**src/rtl/traffic_pkg.sv**
```systemverilog
`default_nettype none
// ============================================================================
// traffic_pkg : lamp encodings and controller state enum
// Revision    : 1.0
// ============================================================================
package traffic_pkg;

    // Lamps are active-low {R,B,G}
    localparam logic [2:0] LED_RED   = 3'b011;
    localparam logic [2:0] LED_BLUE  = 3'b101;
    localparam logic [2:0] LED_GREEN = 3'b110;

    // STARTUP shares the low three bits with CLR_C: both are all-red phases
    // that lead straight into MAIN_G, so the 3-bit debug view stays meaningful.
    typedef enum logic [3:0] {
        MAIN_G  = 4'd0,
        MAIN_B  = 4'd1,
        CLR_A   = 4'd2,
        SIDE_G  = 4'd3,
        SIDE_B  = 4'd4,
        CLR_B   = 4'd5,
        PED     = 4'd6,
        CLR_C   = 4'd7,
        STARTUP = 4'd15
    } state_e;

endpackage
`default_nettype wire

```
**src/rtl/phase_timer.sv**
```systemverilog
`default_nettype none
// ============================================================================
// phase_timer : loadable 32-bit down counter, done while the count is zero
// Revision    : 1.0
// ============================================================================
module phase_timer (
    input  logic        clk,
    input  logic        rst_n,
    input  logic        load,
    input  logic [31:0] load_val,
    output logic        done
);

    logic [31:0] count_q;
    logic [31:0] count_d;

    always_comb begin
        count_d = count_q;
        if (load) begin
            count_d = load_val;
        end else if (count_q != 32'd0) begin
            count_d = count_q - 32'd1;
        end
    end

    always_ff @(posedge clk) begin
        if (!rst_n) begin
            count_q <= '0;
        end else begin
            count_q <= count_d;
        end
    end

    assign done = (count_q == 32'd0);

endmodule
`default_nettype wire

```
**src/rtl/traffic_intersection_ctrl.sv**
```systemverilog
`default_nettype none
// ============================================================================
// traffic_intersection_ctrl : two-road intersection controller with optional
// pedestrian phase (enabled by defining TRAFFIC_PED_EN).
// Revision : 1.0
// ============================================================================
module traffic_intersection_ctrl
    import traffic_pkg::*;
#(
    parameter int unsigned MAIN_GREEN_CYC = 120_000_000,
    parameter int unsigned SIDE_GREEN_CYC = 120_000_000,
    parameter int unsigned BLUE_CYC       = 48_000_000,
    parameter int unsigned ALLRED_CYC     = 24_000_000,
    parameter int unsigned PED_CYC        = 240_000_000
) (
    input  logic       clk,
    input  logic       rst_n,
    input  logic       side_req,
    input  logic       ped_req,
    output logic       ped_ack,
    output logic [2:0] main_led,
    output logic [2:0] side_led,
    output logic       ped_walk,
    output logic [2:0] phase
);

    state_e      state_q, state_d;
    logic        entry_q, entry_d;
    logic        side_lat_q, side_lat_d;
    logic [2:0]  main_led_q, main_led_d;
    logic [2:0]  side_led_q, side_led_d;
    logic [2:0]  phase_q, phase_d;
    logic [31:0] dur;
    logic        timer_done;
    logic        expire;
    logic        ped_pend;

    always_comb begin
        dur = ALLRED_CYC;
        case (state_q)
            MAIN_G:         dur = MAIN_GREEN_CYC;
            MAIN_B, SIDE_B: dur = BLUE_CYC;
            SIDE_G:         dur = SIDE_GREEN_CYC;
            PED:            dur = PED_CYC;
            default:        dur = ALLRED_CYC;
        endcase
    end

    // The timer is loaded in the first cycle of a state, so it must count
    // dur-2 further cycles; a one-cycle state expires in its entry cycle.
    phase_timer u_phase_timer (
        .clk      (clk),
        .rst_n    (rst_n),
        .load     (entry_q),
        .load_val (dur - 32'd2),
        .done     (timer_done)
    );

    assign expire = entry_q ? (dur == 32'd1) : timer_done;

    always_comb begin
        state_d = state_q;
        case (state_q)
            STARTUP: if (expire) state_d = MAIN_G;
            MAIN_G:  if (expire && (side_req || ped_pend)) state_d = MAIN_B;
            MAIN_B:  if (expire) state_d = CLR_A;
            CLR_A:   if (expire) state_d = side_lat_q ? SIDE_G : (ped_pend ? PED : MAIN_G);
            SIDE_G:  if (expire) state_d = SIDE_B;
            SIDE_B:  if (expire) state_d = CLR_B;
            CLR_B:   if (expire) state_d = ped_pend ? PED : MAIN_G;
`ifdef TRAFFIC_PED_EN
            PED:     if (expire) state_d = CLR_C;
            CLR_C:   if (expire) state_d = MAIN_G;
`endif
            default: state_d = STARTUP;
        endcase
    end

    always_comb begin
        entry_d    = (state_d != state_q);
        side_lat_d = side_lat_q;
        if (state_d == MAIN_B && state_q != MAIN_B) side_lat_d = side_req;
        if (state_d == SIDE_G && state_q != SIDE_G) side_lat_d = 1'b0;

        main_led_d = LED_RED;
        side_led_d = LED_RED;
        case (state_d)
            MAIN_G:  main_led_d = LED_GREEN;
            MAIN_B:  main_led_d = LED_BLUE;
            SIDE_G:  side_led_d = LED_GREEN;
            SIDE_B:  side_led_d = LED_BLUE;
            default: ;
        endcase
        phase_d = state_d[2:0];
    end

    always_ff @(posedge clk) begin
        if (!rst_n) begin
            state_q    <= STARTUP;
            entry_q    <= 1'b1;
            side_lat_q <= 1'b0;
            main_led_q <= LED_RED;
            side_led_q <= LED_RED;
            phase_q    <= 3'b111;
        end else begin
            state_q    <= state_d;
            entry_q    <= entry_d;
            side_lat_q <= side_lat_d;
            main_led_q <= main_led_d;
            side_led_q <= side_led_d;
            phase_q    <= phase_d;
        end
    end

`ifdef TRAFFIC_PED_EN
    logic ped_prev_q, ped_prev_d;
    logic ped_pend_q, ped_pend_d;
    logic ped_ack_q,  ped_ack_d;
    logic ped_walk_q, ped_walk_d;
    logic ped_rise;

    assign ped_rise = ped_req & ~ped_prev_q;

    // A new press in the same cycle PED is entered stays pending.
    always_comb begin
        ped_prev_d = ped_req;
        ped_ack_d  = ped_rise;
        ped_walk_d = (state_d == PED);
        ped_pend_d = ped_pend_q;
        if (state_d == PED && state_q != PED) ped_pend_d = 1'b0;
        if (ped_rise) ped_pend_d = 1'b1;
    end

    always_ff @(posedge clk) begin
        if (!rst_n) begin
            ped_prev_q <= 1'b0;
            ped_pend_q <= 1'b0;
            ped_ack_q  <= 1'b0;
            ped_walk_q <= 1'b0;
        end else begin
            ped_prev_q <= ped_prev_d;
            ped_pend_q <= ped_pend_d;
            ped_ack_q  <= ped_ack_d;
            ped_walk_q <= ped_walk_d;
        end
    end

    assign ped_pend = ped_pend_q;
    assign ped_ack  = ped_ack_q;
    assign ped_walk = ped_walk_q;
`else
    logic unused_ped_req;
    assign unused_ped_req = ped_req;
    assign ped_pend       = 1'b0;
    assign ped_ack        = 1'b0;
    assign ped_walk       = 1'b0;
`endif

    assign main_led = main_led_q;
    assign side_led = side_led_q;
    assign phase    = phase_q;

endmodule
`default_nettype wire

```
**config.mk**
```make
export PLATFORM = asap7
export DESIGN_NAME = traffic_intersection_ctrl
export DESIGN_NICKNAME = d
export VERILOG_FILES = /design/src/rtl/traffic_pkg.sv /design/src/rtl/phase_timer.sv /design/src/rtl/traffic_intersection_ctrl.sv
export SDC_FILE = /design/constraint.sdc
export NUM_CORES = 1
export LEC_CHECK = 0
export BUFFER_PORTS_ARGS = -buffer_cell BUFx2_ASAP7_75t_R
export CORE_AREA = 1 1 10.6 8.5
export CORNER = WC
export CTS_CLUSTER_DIAMETER = 25
export DETAILED_ROUTE_END_ITERATION = 12
export DIE_AREA = 0 0 11.6 9.5
export HOLD_SLACK_MARGIN = 5.0
export MAX_ROUTING_LAYER = M5
export PLACE_DENSITY = 0.81
export SLEW_MARGIN = 30
export SYNTH_ARGS = -nofsm -noshare
export SYNTH_HDL_FRONTEND = slang
export SYNTH_SLANG_ARGS = --single-unit
```
**constraint.sdc**
```tcl
# times in ps, capacitances in fF
create_clock -name clk -period 560 [get_ports clk]
set_input_delay 56 -clock clk [delete_from_list [all_inputs] [get_ports clk]]
set_output_delay 56 -clock clk [all_outputs]
set_load 3 [all_outputs]
```
Word level (Yosys, flattened, before mapping)
Index checks and enable logic that the tools add are counted.
Word-level totals
  flip-flop bits (word level): 47
  latch bits: 0
  RAM bits: 0
  ROM bits: 0
  bits of input ports: 4
  logic and storage cells: 50
  memories: 0
Cells by class
  add/subtract/negate cells: 2
  $mul: 0
  div/mod/pow operators: 0
  $lt $le $gt $ge: 0
  equality and inequality tests: 14
  shifts and indexed selects: 0
  muxes and demuxes: 14
  bitwise operators: 1
  reduce and logical (&&, ||, !) cells: 12
Operators by type and width (count)
  $pmux W28 S3: 1
  $mux W32: 2
  $eq A32 B1 Y1 const B: 1
  $logic_not A32 Y1: 1
  $reduce_bool A32 Y1: 1
  $sub A32 B1 Y32 const B: 1
  $sub A32 B2 Y32 const B: 1
  $mux W4: 6
  $pmux W4 S6: 1
  $eq A4 B3 Y1 const B: 4
  $eq A4 B2 Y1 const B: 3
  $pmux W3 S2: 2
  $eq A4 B1 Y1 const B: 2
  $logic_not A4 Y1: 2
  $reduce_or A2 Y1: 4
  $eq A4 B4 Y1 const B: 1
  $ne A4 B1 Y1 const B: 1
  $ne A4 B2 Y1 const B: 1
  $ne A4 B4 Y1: 1
  $logic_and A1 B1 Y1: 3
  $mux W2: 1
  $reduce_bool A2 Y1: 1
  $mux W1: 1
  $not A1 Y1: 1

Longest topological paths before layout
  depth in word-level cells: 11
  mapped depth: 8

Modules after synthesis
A second synthesis with hierarchy kept.
Unflattened totals
  cells, all modules: 309
  area, all modules: 40.357 um^2
By module, submodules not included
  phase_timer: instances 1, cells an instance 200, area each 28.139 um^2, sequential area each 9.331 um^2
  traffic_intersection_ctrl: instances 1, cells an instance 109, area each 12.218 um^2, sequential area each 3.499 um^2

Least setup slack after synthesis
Ideal clock, no wire load.
  path type: reg2reg
  start: register u_phase_timer.count_q[8]
  end: register entry_q
  library setup time: 28.8 ps
  arrival: 493.5 ps
  slack: 37.7 ps
  stages on the path, launching flop included: 8
  buffers on the path: 0
  cell sequence: DFFHQNx1 AND4x2 AND4x2 AND4x1 XNOR2x2 OA22x2 OAI21x1 AO211x2
Between the ends
  longest elaborated chain between the ends: 6
  elaborated cells on any way between the ends: 11
  classes of those cells: eq/ne (1); mux (8); reduce/logical (2)
Ends and longest elaborated chain
  from (decl): RTL line phase_timer.sv:14  | logic [31:0] count_q;
  from (signal assigned): RTL line phase_timer.sv:30  | count_q <= count_d;
  $logic_not A32 Y1 (*): RTL line phase_timer.sv:34  | assign done = (count_q == 32'd0);
  $mux W1 (*): RTL line traffic_intersection_ctrl.sv:59  | assign expire = entry_q ? (dur == 32'd1) : timer_done;
  $logic_and A1 B1 Y1: RTL line traffic_intersection_ctrl.sv:65  | MAIN_G: if (expire && (side_req || ped_pend)) state_d = MAIN_B;
  $mux W4: RTL line traffic_intersection_ctrl.sv:65
  $pmux W4 S6 (*): RTL line traffic_intersection_ctrl.sv:63  | case (state_q)
  $ne A4 B4 Y1 (*): RTL line traffic_intersection_ctrl.sv:80  | entry_d = (state_d != state_q);
  to (signal assigned): RTL line traffic_intersection_ctrl.sv:107  | entry_q <= entry_d;
  to (decl): RTL line traffic_intersection_ctrl.sv:28  | logic entry_q, entry_d;
Every way passes the cells marked *; elsewhere a longest branch is shown, timed or not.
A chain may end at the register's enable or synchronous reset.

Worst setup path in the final report
  start: register u_phase_timer.count_q[1]
  end: register entry_q
The elaborated chain is that of the path after synthesis.

==> impl_metrics.prom <==
# TYPE chip_impl_metric gauge
chip_impl_metric{name="final_min_period_over_clock_period",unit="%"} 95.9
chip_impl_metric{name="antenna_violating_nets_post_route",unit=""} 0
chip_impl_metric{name="grt.overflow.total",unit=""} 0
chip_impl_metric{name="worst_path_largest_cell_delay",unit="ps"} 103
chip_impl_metric{name="fin_setup_tns",unit="ps"} 0
chip_impl_metric{name="gpl.final_weighted_congestion",unit=""} 0.575
chip_impl_metric{name="power.leakage",unit="nW"} 495
chip_impl_metric{name="post_drt_wl_per_cell",unit="um"} 1.86
chip_impl_info{name="crit_type",value="flip-flop to flip-flop"} 1
chip_impl_metric{name="cellInternalPower",unit="W"} 0.0000970
chip_impl_metric{name="post_synth_instance_area",unit="um2"} 37.2
chip_impl_metric{name="cts_setup_buffers",unit=""} 0
chip_impl_info{name="crit-reg2reg-launch",value="u_phase_timer.count_q[1]"} 1
chip_impl_metric{name="setup_viol",unit=""} 0
chip_impl_metric{name="finalClockSkew",unit="ps"} 9.10
chip_impl_metric{name="die-area",unit="um2"} 110
chip_impl_metric{name="switching_part_of_the_total_power",unit="%"} 26.8
chip_impl_info{name="outcome",value="finished clean"} 1
chip_impl_metric{name="synth_top_area_share",unit="%"} 34.5
chip_impl_metric{name="m2Wirelength",unit="um"} 269
chip_impl_metric{name="path_max_fanout",unit=""} 8
chip_impl_metric{name="gr-usage-all-layers",unit="%"} 9.63
chip_impl_metric{name="cp.buffers_inverters",unit=""} 0
chip_impl_info{name="commonest_non_fill_non_tap_cell_in_the_layout",value="DFFHQNx1"} 1
chip_impl_metric{name="largest_net_degree_at_the_start_of_global_routing",unit=""} 24
chip_impl_info{name="cts_root_buffer",value="BUFx2"} 1
chip_impl_metric{name="final_count_of_hold_timing_violations",unit=""} 0
chip_impl_metric{name="dp.final_hpwl",unit="um"} 474
chip_impl_metric{name="power.density_cell_area",unit="nW/um2"} 3370
chip_impl_metric{name="cts_repair_resize_count",unit=""} 0
chip_impl_metric{name="synth_sequential_area_ratio",unit="%"} 34.5
chip_impl_info{name="min-delay-path-class",value="primary input to flip-flop"} 1
chip_impl_metric{name="drive_above_1_share",unit="%"} 39.1
chip_impl_info{name="cp_cell_sequence",value="AND4x1 -> AND5x2 -> AND4x1 -> XNOR2x2 -> OA22x2 -> OAI21x1 -> AO211x2"} 1
chip_impl_metric{name="synth_cells",unit=""} 286
chip_impl_metric{name="htree_levels",unit=""} 2
chip_impl_info{name="setup.worst_path.start_class",value="flip-flop"} 1
chip_impl_metric{name="power.sequential.fraction",unit="%"} 58.6
chip_impl_metric{name="filler_cell_count",unit=""} 365
chip_impl_metric{name="port_buffers",unit=""} 11
chip_impl_metric{name="dr_wl_m3",unit="um"} 302
chip_impl_metric{name="routed-wl-m4",unit="um"} 71
chip_impl_metric{name="power_frac_clock",unit="%"} 27.1
chip_impl_metric{name="worstPathArrival",unit="ps"} 601
chip_impl_metric{name="firstDrtPassIters",unit=""} 4
chip_impl_info{name="critPathLaunch",value="u_phase_timer.count_q[1]"} 1
chip_impl_metric{name="clock_tree_buffer_depth",unit=""} 2
chip_impl_metric{name="drc",unit=""} 0
chip_impl_metric{name="boundaryPins",unit=""} 15
chip_impl_metric{name="routed_wirelength",unit="um"} 657
chip_impl_info{name="tritoncts",value="done"} 1
chip_impl_metric{name="clk_latency",unit="ps"} 85
chip_impl_info{name="endpoint_kind",value="flip-flop"} 1
chip_impl_metric{name="flop_and_latch_count_out_of_synthesis",unit=""} 44
chip_impl_metric{name="clock_slew_seen_by_the_registers_of_the_worst_setup_and_hold_paths",unit="ps"} 67
chip_impl_metric{name="detailedRoute.firstIterationViolations",unit=""} 115
chip_impl_metric{name="post_synth_num_cell_types",unit=""} 35
chip_impl_metric{name="timing.final.ws_setup",unit="ps"} 22.7
chip_impl_metric{name="power.ir.vdd_worst",unit="V"} 0.00107
chip_impl_metric{name="insertedDiodeCount",unit=""} 0
chip_impl_metric{name="die_width",unit="um"} 11.6
chip_impl_metric{name="cts.sink_count",unit=""} 44
chip_impl_metric{name="achievable-frequency",unit="MHz"} 1860
chip_impl_metric{name="place_ws",unit="ps"} 39.1
chip_impl_info{name="layout_common_cells",value="DFFHQNx1, BUFx2, AND3x1"} 1
chip_impl_metric{name="timing.final.max_slew_violations",unit=""} 0
chip_impl_metric{name="via_per_inst",unit=""} 7.32
chip_impl_info{name="synth.largest_area_cell",value="DFFHQNx1"} 1
chip_impl_metric{name="power.net_switching",unit="W"} 0.0000357
chip_impl_info{name="synth_area_leaders",value="DFFHQNx1, XNOR2x2, AND3x1"} 1
chip_impl_metric{name="placementRows",unit=""} 27
chip_impl_info{name="maxUsedRoutingLayer",value="M5"} 1
chip_impl_metric{name="synth.avg_cell_area",unit="um2"} 0.130
chip_impl_metric{name="die_height",unit="um"} 9.50
chip_impl_metric{name="async_reset_ff_share",unit="%"} 0
chip_impl_metric{name="worstPathRequired",unit="ps"} 624
chip_impl_metric{name="max_slew_margin",unit="%"} 46.3
chip_impl_metric{name="holdBufCountCts",unit=""} 0
chip_impl_metric{name="area.growth.synth_to_final",unit="%"} 6.27
chip_impl_metric{name="numCtsBuffers",unit=""} 5
chip_impl_info{name="critical_path.top_delay_family",value="simple AND/OR/NAND/NOR gates"} 1
chip_impl_info{name="flip_flop_cell_with_the_highest_count_after_synthesis",value="DFFHQNx1"} 1
chip_impl_metric{name="transition_time_of_the_tightest_slew_check_pin",unit="ps"} 172
chip_impl_metric{name="power.combinational.fraction",unit="%"} 14.3
chip_impl_metric{name="grt_pass1_vias",unit=""} 2321
chip_impl_info{name="grt_setup_unrepaired",value="false"} 1
chip_impl_info{name="crit_path_top_delay_cell",value="DFFHQNx1"} 1
chip_impl_metric{name="wire_length_of_the_first_global_routing_pass",unit="um"} 1050
chip_impl_metric{name="via_count",unit=""} 2585
chip_impl_metric{name="period_needed",unit="ps"} 537
chip_impl_info{name="hold_path_startpoint",value="rst_n"} 1
chip_impl_info{name="cpMostUsedCell",value="AND4x1"} 1
chip_impl_metric{name="maximum_capacitance_violations",unit=""} 0
chip_impl_metric{name="synthesis.yosys.warnings",unit=""} 1
chip_impl_metric{name="core_area",unit="um2"} 69.7
chip_impl_metric{name="finish.net_count",unit=""} 302
chip_impl_metric{name="floorplan.initialDensity",unit="%"} 53.4
## worst register-to-register path: cells and delay by family, from the launching register on
kind | cells | stage delay (ps)
simple gates | 3 | 216
compound gates | 3 | 140
flops | 1 | 103
xor+xnor | 1 | 58
## state kept, by name, indices dropped and copies added, names as in the netlist
| name | flops |
|---|---|
| u_phase_timer.count_q | 32 |
| main_led | 3 |
| side_lat_q | 1 |
| entry_q | 1 |
| state_q | 4 |
| side_led | 3 |
## stage by stage
step	instance area, um2	power, W	utilization, %	instances	hold slack, ps
floorplan	37.2	0.0000978	-	287	83.7
global placement	38.9	0.0000996	55.8	345	86.9
detailed placement	38.9	0.0000999	55.8	345	88.5
CTS	39.5	0.000134	56.7	353	8.57
global route	39.5	0.000137	56.7	353	10.1
finish	39.5	0.000133	56.7	353	7.87
## synth_stat cells (5+ instances only)
master	n
AOI21x1	12
DFFHQNx1	44
AND3x1	29
AND4x2	5
NOR2x1	8
INVx1	19
OA21x2	18
AO21x1	16
XNOR2x2	19
AND2x2	14
OA211x2	11
BUFx2	21
OR3x1	12
NAND2x1	10
AND4x1	12
## per-layer routing
layer | vias to the layer above | track usage [%]
M2 | 1386 | 18.3
M3 | 162 | 13.7
M7 | - | -
M5 | 0 | 1.86
M4 | 15 | 2.17
M1 | 1022 | -
M6 | 0 | -
## layout make-up
cell class,count,area [um2],area share (%)
clock buffers,6,0.481,1.22
tie cells,2,0.0875,0.221
flip-flops and latches,44,12.8,32.5
inverters,20,0.889,2.25
multi-input cells,194,21.2,53.7
well taps,54,1.57,3.98
repair buffers,31,2.26,5.72
clock inverters,2,0.175,0.443
## path summary, 6_finish.rpt
check                         endpoint  slack [ps]  cells past startpoint
max                            entry_q          23                      7
min                         state_q[3]           8                      2
max reg2reg                    entry_q          23                      7
min reg2reg  u_phase_timer.count_q[31]          87                      1
## power groups by stage
stage               sequential [W]  combinational, W  clock (W)
detailed placement       0.0000809         0.0000190          0
global route             0.0000783         0.0000198  0.0000386
floorplan                0.0000813         0.0000165          0
global placement         0.0000809         0.0000188          0
CTS                      0.0000780         0.0000190  0.0000366
finish                   0.0000780         0.0000190  0.0000361
## cell families after synthesis
logic type | after synthesis | share of synthesized area [%]
AND/OR/NAND/NOR | 106 | 28.1
AO/OA/AOI/OAI | 68 | 20.3
buffers and inverters | 47 | 8.31
flip-flops | 44 | 34.5
XOR/XNOR | 20 | 8.62
other | 1 | 0.118
Note: power is estimated with default switching activity, not from simulation.
